<file path="src/rtl/mips_pkg.sv">
// Shared MIPS pipeline definitions: fetch FSM encoding, instruction and
// program-memory geometry, and small elaboration-time helpers.
package mips_pkg;

    localparam int unsigned LONG_INSTRUCCION         = 32;
    localparam int unsigned ADDR_MEM_PROGRAMA_LENGTH = 11;
    localparam logic [LONG_INSTRUCCION-1:0] HALT_OPCODE = '0;

    typedef enum logic [1:0] {
        IDLE   = 2'd0,
        RUN    = 2'd1,
        HALTED = 2'd2
    } fetch_state_t;

    // Pointer width for a circular buffer; a single-entry buffer still needs one bit.
    function automatic int ptr_width(input int depth);
        return (depth > 1) ? $clog2(depth) : 1;
    endfunction

endpackage

</file>
<file path="src/rtl/fifo_fetch.sv">
// Synchronous FIFO used as the fetch-stage output buffer; flush empties it in
// one cycle and takes precedence over push/pop.
module fifo_fetch #(
    parameter int WIDTH = 43,
    parameter int DEPTH = 3,
    parameter int CNT_W = $clog2(DEPTH + 1)
) (
    input  logic             clock,
    input  logic             reset,
    input  logic             flush,
    input  logic             push,
    input  logic             pop,
    input  logic [WIDTH-1:0] wr_data,
    output logic [WIDTH-1:0] rd_data,
    output logic             full,
    output logic             empty,
    output logic [CNT_W-1:0] count
);
    import mips_pkg::*;

    localparam int PTR_W = ptr_width(DEPTH);

    logic [WIDTH-1:0] mem [DEPTH];
    logic [PTR_W-1:0] wr_ptr;
    logic [PTR_W-1:0] rd_ptr;
    logic             do_push;
    logic             do_pop;

    function automatic logic [PTR_W-1:0] next_ptr(input logic [PTR_W-1:0] p);
        return (p == PTR_W'(DEPTH - 1)) ? '0 : p + PTR_W'(1);
    endfunction

    assign full    = (count == CNT_W'(DEPTH));
    assign empty   = (count == '0);
    assign do_pop  = pop && !empty;
    assign do_push = push && (!full || do_pop);
    assign rd_data = mem[rd_ptr];

    always_ff @(posedge clock or posedge reset) begin
        if (reset) begin
            wr_ptr <= '0;
            rd_ptr <= '0;
            count  <= '0;
            for (int i = 0; i < DEPTH; i++) begin
                mem[i] <= '0;
            end
        end else if (flush) begin
            wr_ptr <= '0;
            rd_ptr <= '0;
            count  <= '0;
        end else begin
            if (do_push) begin
                mem[wr_ptr] <= wr_data;
                wr_ptr      <= next_ptr(wr_ptr);
            end
            if (do_pop) begin
                rd_ptr <= next_ptr(rd_ptr);
            end
            case ({do_push, do_pop})
                2'b10:   count <= count + CNT_W'(1);
                2'b01:   count <= count - CNT_W'(1);
                default: count <= count;
            endcase
        end
    end

endmodule

</file>
<file path="src/rtl/etapa_fetch.sv">
// MIPS instruction-fetch stage: issues program-memory reads, tracks them through
// the memory latency and presents {instruction, PC+1} to IF/ID with valid/stall.
module etapa_fetch #(
    parameter int ADDR_LENGTH      = mips_pkg::ADDR_MEM_PROGRAMA_LENGTH,
    parameter int LONG_INSTRUCCION = mips_pkg::LONG_INSTRUCCION,
    parameter logic [LONG_INSTRUCCION-1:0] HALT_OPCODE = LONG_INSTRUCCION'(mips_pkg::HALT_OPCODE),
    parameter int MEM_LATENCY      = 2
) (
    input  logic                        i_clock,
    input  logic                        i_reset,
    input  logic                        i_soft_reset,
    input  logic                        i_enable,
    input  logic                        i_modo_ejecucion,
    input  logic                        i_step,
    input  logic                        i_stall,
    input  logic                        i_redirect,
    input  logic [ADDR_LENGTH-1:0]      i_redirect_addr,
    input  logic [LONG_INSTRUCCION-1:0] i_instruccion,
    output logic [ADDR_LENGTH-1:0]      o_addr_mem_programa,
    output logic [LONG_INSTRUCCION-1:0] o_instruccion,
    output logic [ADDR_LENGTH-1:0]      o_pc_next,
    output logic                        o_valid,
    output logic                        o_halt,
    output logic                        o_soft_reset_ack
);
    import mips_pkg::*;

    localparam int BUF_DEPTH = MEM_LATENCY + 1;
    localparam int BUF_CNT_W = $clog2(BUF_DEPTH + 1);
    localparam int OCC_W     = $clog2(2 * MEM_LATENCY + 2);
    localparam int BUF_W     = LONG_INSTRUCCION + ADDR_LENGTH;

    fetch_state_t state;
    fetch_state_t state_next;

    logic [ADDR_LENGTH-1:0] pc;
    logic [MEM_LATENCY-1:0] fly_valid;
    logic [ADDR_LENGTH-1:0] fly_pc [MEM_LATENCY];
    logic [OCC_W-1:0]       fly_count;
    logic [OCC_W-1:0]       occupancy;

    logic                   step_credit;
    logic                   halt_flag;
    logic                   ack_flag;

    logic                   buf_full;
    logic                   buf_empty;
    logic [BUF_CNT_W-1:0]   buf_count;
    logic [BUF_W-1:0]       buf_head;
    logic                   buf_push;

    logic                   transfer;
    logic                   halt_transfer;
    logic                   flush;
    logic                   issue;

    assign o_addr_mem_programa = pc;
    assign o_halt              = halt_flag;
    assign o_soft_reset_ack    = ack_flag;
    assign o_instruccion       = buf_head[BUF_W-1:ADDR_LENGTH];
    assign o_pc_next           = buf_head[ADDR_LENGTH-1:0];

    assign o_valid       = !buf_empty && (state != HALTED) && (!i_modo_ejecucion || step_credit);
    assign transfer      = o_valid && !i_stall;
    assign halt_transfer = transfer && (o_instruccion == HALT_OPCODE);
    assign flush         = i_soft_reset || halt_transfer || i_redirect;

    always_comb begin
        fly_count = '0;
        for (int i = 0; i < MEM_LATENCY; i++) begin
            fly_count = fly_count + OCC_W'(fly_valid[i]);
        end
    end

    // The entry leaving the buffer this cycle frees its slot immediately, which
    // keeps the loop at one issue per cycle while never overfilling the buffer.
    assign occupancy = fly_count + OCC_W'(buf_count) - OCC_W'(transfer);
    assign issue     = (state == RUN) && !flush && (occupancy < OCC_W'(BUF_DEPTH));
    assign buf_push  = fly_valid[MEM_LATENCY-1] && !flush && (!buf_full || transfer);

    always_ff @(posedge i_clock or posedge i_reset) begin
        if (i_reset) begin
            state <= IDLE;
        end else begin
            state <= state_next;
        end
    end

    always_comb begin
        state_next = state;
        unique case (state)
            IDLE:    if (i_enable) state_next = RUN;
            RUN:     if (halt_transfer) state_next = HALTED;
            HALTED:  state_next = HALTED;
            default: state_next = IDLE;
        endcase
        if (i_soft_reset) begin
            state_next = IDLE;
        end
    end

    // In-flight shift line: slot 0 holds the address issued last cycle and the
    // last slot lines up with the data the memory returns this cycle.
    always_ff @(posedge i_clock or posedge i_reset) begin
        if (i_reset) begin
            pc        <= '0;
            fly_valid <= '0;
            for (int i = 0; i < MEM_LATENCY; i++) begin
                fly_pc[i] <= '0;
            end
        end else if (i_soft_reset) begin
            pc        <= '0;
            fly_valid <= '0;
        end else if (halt_transfer) begin
            fly_valid <= '0;
        end else if (i_redirect) begin
            fly_valid <= '0;
            pc        <= i_redirect_addr;
        end else begin
            fly_valid[0] <= issue;
            fly_pc[0]    <= pc;
            for (int i = 1; i < MEM_LATENCY; i++) begin
                fly_valid[i] <= fly_valid[i-1];
                fly_pc[i]    <= fly_pc[i-1];
            end
            if (issue) begin
                pc <= pc + ADDR_LENGTH'(1);
            end
        end
    end

    always_ff @(posedge i_clock or posedge i_reset) begin
        if (i_reset) begin
            halt_flag   <= 1'b0;
            step_credit <= 1'b0;
            ack_flag    <= 1'b0;
        end else begin
            ack_flag <= i_soft_reset;
            if (i_soft_reset) begin
                halt_flag   <= 1'b0;
                step_credit <= 1'b0;
            end else begin
                if (halt_transfer) begin
                    halt_flag <= 1'b1;
                end
                if (transfer) begin
                    step_credit <= 1'b0;
                end else if (i_step) begin
                    step_credit <= 1'b1;
                end
            end
        end
    end

    fifo_fetch #(
        .WIDTH (BUF_W),
        .DEPTH (BUF_DEPTH),
        .CNT_W (BUF_CNT_W)
    ) u_fifo_fetch (
        .clock   (i_clock),
        .reset   (i_reset),
        .flush   (flush),
        .push    (buf_push),
        .pop     (transfer),
        .wr_data ({i_instruccion, fly_pc[MEM_LATENCY-1] + ADDR_LENGTH'(1)}),
        .rd_data (buf_head),
        .full    (buf_full),
        .empty   (buf_empty),
        .count   (buf_count)
    );

endmodule

</file>
<file path="config.mk">
export PLATFORM = ihp-sg13g2
export DESIGN_NAME = etapa_fetch
export DESIGN_NICKNAME = d
export VERILOG_FILES = /design/src/rtl/mips_pkg.sv /design/src/rtl/fifo_fetch.sv /design/src/rtl/etapa_fetch.sv
export SDC_FILE = /design/constraint.sdc
export NUM_CORES = 1
export LEC_CHECK = 0
export ABC_CLOCK_PERIOD_IN_PS = 4600
export BUFFER_PORTS_ARGS = -buffer_cell sg13g2_buf_4
export CAP_MARGIN = 20
export CORE_ASPECT_RATIO = 0.5
export CORE_MARGIN = 22
export CORE_UTILIZATION = 50
export DETAILED_ROUTE_END_ITERATION = 8
export GPL_ROUTABILITY_DRIVEN = 0
export MAX_ROUTING_LAYER = Metal4
export PLACE_DENSITY = 0.72
export SYNTH_ARGS = -nofsm -noshare
export SYNTH_HDL_FRONTEND = slang
export SYNTH_SLANG_ARGS = --single-unit
</file>
<file path="constraint.sdc">
create_clock -name i_clock -period 4.6 [get_ports i_clock]
set_clock_uncertainty 0.15 [all_clocks]
set_input_delay 0 -clock i_clock [delete_from_list [all_inputs] [get_ports i_clock]]
set_output_delay 0 -clock i_clock [all_outputs]
set_load 0.01 [all_outputs]
</file>
==> results.sh, run 1 <==
export IMPL_outcome="finished with violations"
export IMPL_violations="fanout limit"
export IMPL_grt_pass1_wl_mm=49.56
export IMPL_path_cells="buf_1 -> buf_1 -> buf_1 -> mux2_1 -> a22oi_1 -> nand4_1 -> nor4_1 -> nand3_1 -> buf_1 -> nand4_1 -> buf_1 -> buf_1 -> buf_1 -> mux2_1"
export IMPL_cp_slowest_cell="buf_1"
export IMPL_rsz0062_at_grt="false"
export IMPL_critPathKind="flop to flop"
export IMPL_crit_family="buffers and inverters"
export IMPL_powerDensity_nw_per_um2=208.3
export IMPL_yosys_cell_types_count=32
export IMPL_grt_max_degree=17
export IMPL_io_buffers=107
export IMPL_vias_per_cell=6.516
export IMPL_syn_area_um2=15440
export IMPL_yosysSeqAreaShare=0.5554
export IMPL_wl_per_cell_um=32.04
export IMPL_dieArea_um2=49210
export IMPL_required_ns=4.70
export IMPL_max_freq_ghz=0.2964
export IMPL_fin_crit_ns=3.374
export IMPL_cpMostUsedCell="buf_1"
export IMPL_cts_tree="done"
export IMPL_num_vias=6425
export IMPL_clk_pin_slew_worst_paths_ns=0.03
export IMPL_setup_viol_count_final=0
export IMPL_cts_htree_levels=5
export IMPL_die_w_um=292.5
export IMPL_grt_overflow=0
export IMPL_first_global_vias=6932
export IMPL_synth_seq_cells=175
export IMPL_peakVddDrop_v=0.004782
export IMPL_crit_path_max_fanout=8
export IMPL_clock_path_buffers=3
export IMPL_clock_latency_ns=0.37
export IMPL_r2r_cells=14
export IMPL_antenna_found_initial=0
export IMPL_area_delta_synth_final_pct=26.76
export IMPL_rows=32
export IMPL_fin_total_pwr_mw=4.077
export IMPL_arrival_ns=3.47
export IMPL_routed_wl_mm=31.59
export IMPL_yosysWarnings=1
export IMPL_timing_max_slew_rel_slack=0.8229
export IMPL_clock_sinks=175
export IMPL_cts_root_buffer="buf_8"
export IMPL_synthFlopType="dfrbpq_1"
export IMPL_path_depth=14
export IMPL_cap_violations=0
export IMPL_fin_crit_sh=0.7336
export IMPL_die_height_um=168.2
export IMPL_start_kind="flop"
export IMPL_n_fill_cell=1307
export IMPL_core_area_um2=30020
export IMPL_post_cts_setup_buffers=0
export IMPL_dp_hpwl_mm=22.72
export IMPL_drc=0
export IMPL_track_usage=0.1183
export IMPL_p_leak_nw=837.8
export IMPL_synth_cells=711
export IMPL_setup_tns_final_ns=0
export IMPL_hold_viol_final=0
export IMPL_slowest_delay_ns=0.28
export IMPL_drv_fanout=1
export IMPL_cts_buffers=49
export IMPL_synth_area_per_cell_um2=21.71
export IMPL_fin_nets=1024
export IMPL_syn_nets=762
export IMPL_cp_buffers_inverters=7
export IMPL_endpoint_kind="flop"
export IMPL_report_final_slew_viol_count=0
export IMPL_max_slew_worst_pin_slew_ns=0.4441
export IMPL_drive_above_1_share=0.1602
export IMPL_worstHoldPathType="primary input to flop"
export IMPL_initial_core_util=0.5143
export IMPL_ios=108
export IMPL_drt_pass1_iter_count=4
export IMPL_antenna_cells=0
export IMPL_num_tap_cells=0
export IMPL_dr_first_iter_drc_count=297
export IMPL_whs_path_depth=6
export IMPL_ant_nets=0
## cell families (layout without fill, tap and decap cells)
| family | after synthesis | count (layout) | share of synthesized area |
|---|---|---|---|
| muxes | 183 | 183 | 0.2151 |
| DFF | 175 | 175 | 0.5554 |
| and+or+nand+nor | 160 | 160 | 0.09262 |
| AOI/OAI and AO/OA | 98 | 98 | 0.06259 |
| buffers and inverters | 84 | 359 | 0.06394 |
| xor gates and xnor gates | 11 | 11 | 0.01034 |
## per-stage QoR
step | instance area [um2] | utilization | hold WS (ns) | setup slack [ns] | instances
2_1_floorplan | 15440 | - | -0.1178 | 1.269 | 711
3_3_place_gp | 16760 | 0.5583 | 0.04866 | 1.420 | 847
3_5_place_dp | 16760 | 0.5583 | 0.05057 | 1.287 | 847
4_1_cts | 19570 | 0.6519 | 0.009155 | 1.252 | 986
5_1_grt | 19570 | 0.6519 | 0.04616 | 1.024 | 986
6_report | 19570 | 0.6519 | 0.03229 | 1.226 | 986
## per-layer routing
metal / wire length [um] / GRT usage / vias up / share of wire
Metal4: 1038 / 0.001855 / 0 / 0.033
Metal2: 17080 / 0.2167 / 3061 / 0.54
Metal1: - / - / 3190 / -
Metal3: 13470 / 0.1324 / 174 / 0.43
Metal5: 0 / - / - / 0
## Yosys cell counts (10+ instances only)
cell type | number | area, um2
a21oi_1 | 32 | 290.3
dfrbpq_1 | 175 | 8573
buf_4 | 14 | 203.2
nand3_1 | 10 | 90.72
o21ai_1 | 35 | 317.5
a22oi_1 | 24 | 260.4
mux2_1 | 183 | 3320
nor2_1 | 23 | 166.9
nand2_1 | 57 | 413.7
buf_1 | 14 | 101.6
nand4_1 | 13 | 141.5
nor2b_1 | 17 | 154.2
inv_1 | 36 | 196.0
## registers in the layout, indices dropped and copies added (netlist names), 2 cells and up
signal               cells
fly_pc                  22
fly_valid                2
o_addr_mem_programa     11
state                    2
u_fifo_fetch.count       2
u_fifo_fetch.mem       129
u_fifo_fetch.rd_ptr      2
u_fifo_fetch.wr_ptr      2
## report_power, final
group          internal, mW  switching, mW
logic                 0.187          0.145
clock network          1.04          0.500
registers              2.16         0.0413
## worst register-to-register path, stage delays in order, from the launching register on
cell and delay (ns):
dfrbpq_1 0.19, buf_1 0.16, buf_1 0.23, buf_1 0.28
mux2_1 0.22, a22oi_1 0.13, nand4_1 0.19, nor4_1 0.25
nand3_1 0.20, buf_1 0.19, nand4_1 0.16, buf_1 0.18
buf_1 0.24, buf_1 0.28, mux2_1 0.22
## cell usage in the layout, fill, tap and decap left out, drive strengths merged
master       synthesis  final
buf                 48    233
mux2               183    183
dfrbpq             175    175
dlygate4sd3          0     75
nand2               57     57
inv                 36     51
o21ai               35     35
a21oi               32     32
a22oi               24     24
nor2                23     23
nor2b               17     17
nand4               13     13
nand3               10     10
nor3                 9      9
xnor2                8      8
or3                  5      5
and4                 5      5
a221oi               5      5
nand2b               5      5
nor4                 5      5
and2                 4      4
or4                  3      3
xor2                 3      3
and3                 2      2
a21o                 2      2
or2                  1      1
nand3b               1      1
## final cells by class
| cell class | instances | area (um2) | area share |
|---|---|---|---|
| clock inverters | 15 | 81.65 | 0.004172 |
| flip-flops and latches | 175 | 8573 | 0.4381 |
| clock buffers | 49 | 1504 | 0.07687 |
| inverters | 36 | 196.0 | 0.01001 |
| repair buffers | 259 | 3337 | 0.1705 |
| multi-input cells | 452 | 5877 | 0.3003 |
## timing repair
action                     in CTS  in global routing
setup endpoints to repair       0                  0
hold endpoints to repair      126                  0
hold buffers                   75                  0
gates resized for setup         0                  0
## worst paths after layout
path	to	slack (ns)	from
worst max register to register	u_fifo_fetch.mem[62]	1.23	u_fifo_fetch.rd_ptr[1]
worst min register to register	fly_valid[1]	0.16	fly_valid[0]
worst min-delay path	u_fifo_fetch.count[0]	0.03	i_modo_ejecucion
min in group asynchronous	u_fifo_fetch.mem[29]	0.17	i_reset
worst max-delay path	u_fifo_fetch.mem[62]	1.23	u_fifo_fetch.rd_ptr[1]
max in group asynchronous	fly_pc[20]	2.77	i_reset
Power figures use the tool's default switching activity.
==> inputs of run 2 (changes only) <==
--- a/config.mk
+++ b/config.mk
@@ -5,7 +5,8 @@
 export SDC_FILE = /design/constraint.sdc
 export NUM_CORES = 1
 export LEC_CHECK = 0
-export ABC_CLOCK_PERIOD_IN_PS = 4600
+export ABC_AREA = 1
+export ABC_CLOCK_PERIOD_IN_PS = 3400
 export BUFFER_PORTS_ARGS = -buffer_cell sg13g2_buf_4
 export CAP_MARGIN = 20
 export CORE_ASPECT_RATIO = 0.5
@@ -14,7 +15,7 @@
 export DETAILED_ROUTE_END_ITERATION = 8
 export GPL_ROUTABILITY_DRIVEN = 0
 export MAX_ROUTING_LAYER = Metal4
-export PLACE_DENSITY = 0.72
+export PLACE_DENSITY = 0.71
 export SYNTH_ARGS = -nofsm -noshare
 export SYNTH_HDL_FRONTEND = slang
 export SYNTH_SLANG_ARGS = --single-unit
==> constraint.sdc (replaced) <==
create_clock -name i_clock -period 3.4 [get_ports i_clock]
set_clock_uncertainty 0.15 [all_clocks]
set_input_delay 0 -clock i_clock [delete_from_list [all_inputs] [get_ports i_clock]]
set_output_delay 0 -clock i_clock [all_outputs]
set_load 0.01 [all_outputs]
==> run 2 against run 1 <==
  * The run still ends with fanout limit unresolved
  * Clock-buffer cell count stayed put
  * Worst setup slack worse by 0.94 ns
  * Area after synthesis is 12% higher
  * Final cell count is 37% higher
  * Synthesized cell count is 53% higher
  * Critical path depth is 3 higher
  * Global-route usage hardly changed
  * Sequential share of layout area is 2.3 points lower
  * Total power is 47% higher
  * Design area is 5.6% higher
  * Critical endpoint is now u_fifo_fetch.mem[117]
  * Highest routed layer unchanged
==> results.sh, run 2 <==
export IMPL_cp_slowest_cell="dfrbpq_1"
export IMPL_max_slew_worst_pin_slew_ns=0.5210
export IMPL_hold_viol_final=0
export IMPL_timing_max_slew_rel_slack=0.7922
export IMPL_die_w_um=307.2
export IMPL_cts_root_buffer="buf_8"
export IMPL_synth_common_cells="297 x nand2_1, 177 x nand3_1, 175 x dfrbpq_1, 130 x nand2_2, 47 x inv_1"
export IMPL_path_cells="buf_1 -> nor2_2 -> buf_1 -> nand2_1 -> nand3_1 -> nor2_1 -> nand3_1 -> nor2_1 -> nand3_1 -> nand3_1 -> nor2b_2 -> buf_1 -> buf_1 -> buf_1 -> buf_1 -> nand3_1 -> nand2_1"
export IMPL_clk_pin_slew_worst_paths_ns=0.03
export IMPL_routed_wl_mm=34.82
export IMPL_first_global_vias=8190
export IMPL_max_freq_ghz=0.3213
export IMPL_start_kind="flop"
export IMPL_vias_per_cell=5.855
export IMPL_worstHoldPathType="primary input to flop"
export IMPL_grt_pass1_wl_mm=55.22
export IMPL_antenna_cells=0
export IMPL_die_height_um=175.6
export IMPL_largest_register_ff_count=129
export IMPL_drc=0
export IMPL_clock_path_buffers=3
export IMPL_setup_tns_final_ns=0
export IMPL_syn_area_um2=17310
export IMPL_slowest_delay_ns=0.30
export IMPL_drv_fanout=1
export IMPL_synth_compound_area_frac=0.03133
export IMPL_r2r_end="u_fifo_fetch.mem[117]"
export IMPL_cts_resized=0
export IMPL_path_depth=17
export IMPL_crit_path_max_fanout=8
export IMPL_required_ns=3.50
export IMPL_num_vias=7934
export IMPL_cts_buffers=49
export IMPL_yosysMostFrequentCell="nand2_1"
export IMPL_dieArea_um2=53930
export IMPL_regMostFlops="u_fifo_fetch.mem"
export IMPL_synthMuxAreaShare=0.003144
export IMPL_synth_seq_cells=175
export IMPL_synthFlopType="dfrbpq_1"
export IMPL_synth_top_area_share=0.4952
export IMPL_r2r_setup_slack_ns=0.29
export IMPL_drt_pass1_iter_count=5
export IMPL_rsz0062_at_grt="false"
export IMPL_track_usage=0.1187
export IMPL_hold_slack_ns=0.03940
export IMPL_synth_simple_area_share=0.3562
export IMPL_n_fill_cell=1751
export IMPL_setup_viol_count_final=0
export IMPL_metal3_length_mm=13.95
export IMPL_violations="fanout limit"
export IMPL_powerDensity_nw_per_um2=289.1
export IMPL_synth_cells=1085
export IMPL_synth_comb_area_leader="simple AND/OR/NAND/NOR gates"
export IMPL_endpoint_kind="flop"
export IMPL_peakVddDrop_v=0.006523
export IMPL_yosysWarnings=1
export IMPL_antenna_found_initial=0
export IMPL_hold_buffers=52
export IMPL_post_cts_setup_buffers=0
export IMPL_wl_metal4_mm=1.007
export IMPL_rows=34
export IMPL_drive_above_1_share=0.2332
export IMPL_wl_metal2_mm=19.86
export IMPL_io_buffers=107
export IMPL_wl_per_cell_um=25.70
export IMPL_fin_crit_ns=3.113
export IMPL_min_to="u_fifo_fetch.mem[114]"
export IMPL_fin_nets=1393
export IMPL_hold_start="i_instruccion[17]"
export IMPL_synth_xor_area_frac=0.01090
export IMPL_synth_top_area_cell="dfrbpq_1"
export IMPL_outcome="finished with violations"
export IMPL_rr_startpoint="u_fifo_fetch.rd_ptr[0]"
export IMPL_report_final_slew_viol_count=0
export IMPL_initial_core_util=0.5121
export IMPL_dr_first_iter_drc_count=305
export IMPL_final_common_cell="nand2_1"
export IMPL_whs_path_depth=4
export IMPL_ant_nets=0
export IMPL_core_area_um2=33810
export IMPL_cp_buffers_inverters=6
export IMPL_r2r_cells=17
export IMPL_crit_family="simple AND/OR/NAND/NOR gates"
export IMPL_p_leak_nw=969.9
export IMPL_synth_area_leaders="dfrbpq_1 50%, nand2_1 12%, nand3_1 9.3%"
export IMPL_fin_total_pwr_mw=5.976
export IMPL_arrival_ns=3.21
export IMPL_synth_area_per_cell_um2=15.96
export IMPL_cts_tree="done"
export IMPL_clock_latency_ns=0.37
export IMPL_ios=108
export IMPL_final_cell_mix="297 x nand2_1, 177 x nand3_1, 175 x dfrbpq_1"
export IMPL_cpMostUsedCell="buf_1"
export IMPL_cts_htree_levels=5
export IMPL_dp_hpwl_mm=26.47
export IMPL_syn_nets=1136
export IMPL_cap_violations=0
export IMPL_grt_overflow=0
export IMPL_num_tap_cells=0
export IMPL_yosys_cell_types_count=28
export IMPL_grt_max_degree=17
export IMPL_fin_crit_sh=0.9155
export IMPL_area_delta_synth_final_pct=19.40
export IMPL_critPathKind="flop to flop"
export IMPL_yosysSeqAreaShare=0.4952
export IMPL_clock_sinks=175
run 2: changes by cell type in the layout (fill, tap and decap cells not counted), moves of 33 or more:
cell	before	now
nand2_1	57	297
mux2_1	183	3
nand3_1	10	177
nand2_2	0	130
buf_1	77	110
run 2: cell type report:
type	count	area, um2	area share
multi-input combinational	790	6953	0.3363
inverter	50	295.7	0.01431
sequential	175	8573	0.4147
clock buffer	49	1504	0.07276
timing repair buffer	276	3264	0.1579
clock inverter	15	81.65	0.003950
run 2: power breakdown:
part | internal [mW] | switching (mW)
registers | 3.05 | 0.0909
clock network | 1.41 | 0.689
logic | 0.365 | 0.370
run 2: through the flow:
step	util	area, um2	cells	worst slack [ns]
floorplan	-	17310	1085	0.06880
global placement	0.5394	18240	1239	0.3931
detailed placement	0.5394	18240	1239	0.3523
CTS	0.6115	20670	1355	0.3245
global route	0.6115	20670	1355	0.08626
finish	0.6115	20670	1355	0.2874
run 2: cells by family after synthesis:
family,after synthesis
simple gates,715
flops,175
buf+inv,120
compound gates,59
xor+xnor,13
mux,3
run 2: layer usage:
layer,track usage,part of all wire,vias to the layer above
Metal4,0.001284,0.029,0
Metal3,0.1252,0.40,176
Metal2,0.2279,0.57,3631
Metal5,-,0,-
Metal1,-,-,4127
run 2: worst max-delay path by stage:
stage | startpoint | to | slack (ns)
2_1_floorplan | i_reset | fly_pc[0] | 0.07
3_3_place_gp | u_fifo_fetch.rd_ptr[0] | u_fifo_fetch.mem[128] | 0.39
3_5_place_dp | u_fifo_fetch.rd_ptr[0] | u_fifo_fetch.mem[42] | 0.35
4_1_cts | u_fifo_fetch.rd_ptr[0] | u_fifo_fetch.mem[128] | 0.32
5_1_grt | u_fifo_fetch.rd_ptr[0] | u_fifo_fetch.mem[42] | 0.09
6_report | u_fifo_fetch.rd_ptr[0] | u_fifo_fetch.mem[117] | 0.29
run 2: tightest hold or removal path, stage by stage:
cell	delay, ns
dlygate4sd3_1	0.36
buf_4	0.08
nand3_1	0.04
nand2_1	0.04
==> inputs of run 3 (changes only) <==
--- a/config.mk
+++ b/config.mk
@@ -6,16 +6,16 @@
 export NUM_CORES = 1
 export LEC_CHECK = 0
 export ABC_AREA = 1
-export ABC_CLOCK_PERIOD_IN_PS = 3400
 export BUFFER_PORTS_ARGS = -buffer_cell sg13g2_buf_4
 export CAP_MARGIN = 20
 export CORE_ASPECT_RATIO = 0.5
 export CORE_MARGIN = 22
-export CORE_UTILIZATION = 50
+export CORE_UTILIZATION = 25
 export DETAILED_ROUTE_END_ITERATION = 8
 export GPL_ROUTABILITY_DRIVEN = 0
 export MAX_ROUTING_LAYER = Metal4
-export PLACE_DENSITY = 0.71
+export PLACE_DENSITY = 0.41
+export SKIP_CTS_REPAIR_TIMING = 1
 export SYNTH_ARGS = -nofsm -noshare
 export SYNTH_HDL_FRONTEND = slang
 export SYNTH_SLANG_ARGS = --single-unit
==> run 3 against run 2 <==
  * Design area increased by 3.9%
  * Wire length increased by 13%
  * The flow still finishes with violations (fanout limit)
  * Combinational power about the same
  * Core utilization decreased by 30 points
  * Largest cell class unchanged
  * Worst setup slack improved by 0.20 ns
  * Register-to-register slack improved by 0.20 ns
==> results.sh, run 3 (same netlist as run 2, synthesis figures left out) <==
export IMPL_grt_pass1_wl_mm=60.37
export IMPL_fin_nets=1394
export IMPL_clock_path_buffers=3
export IMPL_max_slew_worst_pin_slew_ns=0.6672
export IMPL_timing_max_slew_rel_slack=0.7339
export IMPL_p_leak_nw=3097
export IMPL_wl_per_cell_um=29.00
export IMPL_track_usage=0.07599
export IMPL_final_common_cell="nand2_1"
export IMPL_hold_viol_final=0
export IMPL_drive_above_1_share=0.2463
export IMPL_vias_per_cell=5.710
export IMPL_arrival_ns=2.94
export IMPL_num_vias=7743
export IMPL_regMostFlops="u_fifo_fetch.mem"
export IMPL_stdcell_count=1356
export IMPL_top_layer="Metal4"
export IMPL_fin_crit_ns=2.916
export IMPL_metal3_length_mm=15.70
export IMPL_cts_buffers=49
export IMPL_final_util=0.3116
export IMPL_antenna_found_initial=0
export IMPL_crit_path_max_fanout=8
export IMPL_clk_pin_slew_worst_paths_ns=0.02
export IMPL_setup_viol_count_final=0
export IMPL_fin_crit_sh=0.8576
export IMPL_dp_hpwl_mm=30.74
export IMPL_grt_max_degree=17
export IMPL_io_buffers=107
export IMPL_dieArea_um2=95750
export IMPL_wl_metal4_um=622
export IMPL_antenna_cells=0
export IMPL_first_global_vias=8175
export IMPL_grt_overflow=0
export IMPL_cts_htree_levels=5
export IMPL_critPathKind="flop to flop"
export IMPL_start_kind="flop"
export IMPL_clock_latency_ns=0.29
export IMPL_endpoint_kind="flop"
export IMPL_outcome="finished with violations"
export IMPL_max_freq_ghz=0.3429
export IMPL_drc=0
export IMPL_report_final_slew_viol_count=0
export IMPL_cts_root_buffer="buf_16"
export IMPL_core_area_um2=68900
export IMPL_setup_tns_final_ns=0
export IMPL_drt_pass1_iter_count=5
export IMPL_routed_wl_mm=39.33
export IMPL_die_height_um=230.1
export IMPL_dr_first_iter_drc_count=298
export IMPL_ant_nets=0
export IMPL_final_cell_mix="297 x nand2_1, 177 x nand3_1, 175 x dfrbpq_1"
export IMPL_required_ns=3.42
export IMPL_rsz0062_at_grt="false"
export IMPL_drv_fanout=1
export IMPL_num_tap_cells=0
export IMPL_ios=108
export IMPL_violations="fanout limit"
export IMPL_powerDensity_nw_per_um2=316.3
export IMPL_wl_metal2_mm=23.01
export IMPL_die_w_um=416.2
export IMPL_initial_core_util=0.2513
export IMPL_placed_cells=1242
export IMPL_cts_tree="done"
export IMPL_area_delta_synth_final_pct=24.02
export IMPL_worstHoldPathType="primary input to flop"
export IMPL_clock_sinks=175
export IMPL_cap_violations=0
export IMPL_largest_register_ff_count=129
export IMPL_peakVddDrop_v=0.005746
export IMPL_rows=49
==> run 3: cell types whose count changed in the layout (fill, tap and decap cells not counted) <==
cell | before | now
buf_1 | 110 | 95
buf_4 | 107 | 110
buf_8 | 33 | 3
buf_2 | 7 | 19
buf_16 | 16 | 49
dlygate4sd3_1 | 52 | 50
==> run 3: path summary, 6_finish.rpt <==
| check | from | endpoint | slack, ns | depth (start not counted) |
|---|---|---|---|---|
| worst min-delay path | i_soft_reset | o_soft_reset_ack | 0.05 | 2 |
| max in group asynchronous | i_reset | u_fifo_fetch.mem[6] | 1.77 | 8 |
| min in group asynchronous | i_reset | u_fifo_fetch.wr_ptr[1] | 0.27 | 3 |
| worst min register to register | u_fifo_fetch.mem[91] | u_fifo_fetch.mem[91] | 0.13 | 2 |
| worst max register to register | u_fifo_fetch.rd_ptr[0] | u_fifo_fetch.mem[72] | 0.48 | 19 |
| worst max-delay path | u_fifo_fetch.rd_ptr[0] | u_fifo_fetch.mem[72] | 0.48 | 19 |
==> run 3: power by group <==
part	switching, mW	internal [mW]	total, mW
clock network	0.805	2.10	2.91
registers	0.0907	3.06	3.15
logic	0.373	0.365	0.738
total	1.27	5.52	6.79
==> run 3: area by class of cell <==
| type | instances | area, um2 |
|---|---|---|
| timing repair buffer | 277 | 3346 |
| multi-input combinational | 790 | 6953 |
| inverter | 50 | 295.7 |
| fill | 4618 | 47430 |
| clock inverter | 15 | 81.65 |
| sequential | 175 | 8573 |
| clock buffer | 49 | 2223 |
==> run 3: critical path, cell delays in order (launching register included) <==
cell      delay [ns]
dfrbpq_1        0.27
buf_2           0.20
inv_8           0.04
nand2_2         0.09
buf_1           0.18
nor2b_1         0.07
nor2_2          0.08
nand2_1         0.07
nor2_1          0.13
nand2_1         0.08
nor2b_1         0.14
nand3_1         0.32
nand3_1         0.20
nor2b_2         0.13
buf_1           0.12
buf_2           0.12
buf_1           0.14
buf_1           0.15
nand3_1         0.07
nand2_1         0.06
==> run 3: per-stage QoR <==
stage,setup WS [ns],cell area [um2],power (mW),hold WS [ns]
global route,0.01190,21470,7.028,0.01856
detailed placement,0.3168,18350,3.891,-0.04262
floorplan,0.06880,17310,3.551,-0.1178
global placement,0.4574,18350,3.892,-0.04154
CTS,0.3138,20660,6.818,-0.3641
finish,0.4841,21470,6.792,0.04616
==> run 3: layer usage <==
| metal | global-route usage | vias up |
|---|---|---|
| Metal4 | 0 | 0 |
| Metal2 | 0.1460 | 3530 |
| Metal5 | - | - |
| Metal3 | 0.08061 | 88 |
| Metal1 | - | 4125 |
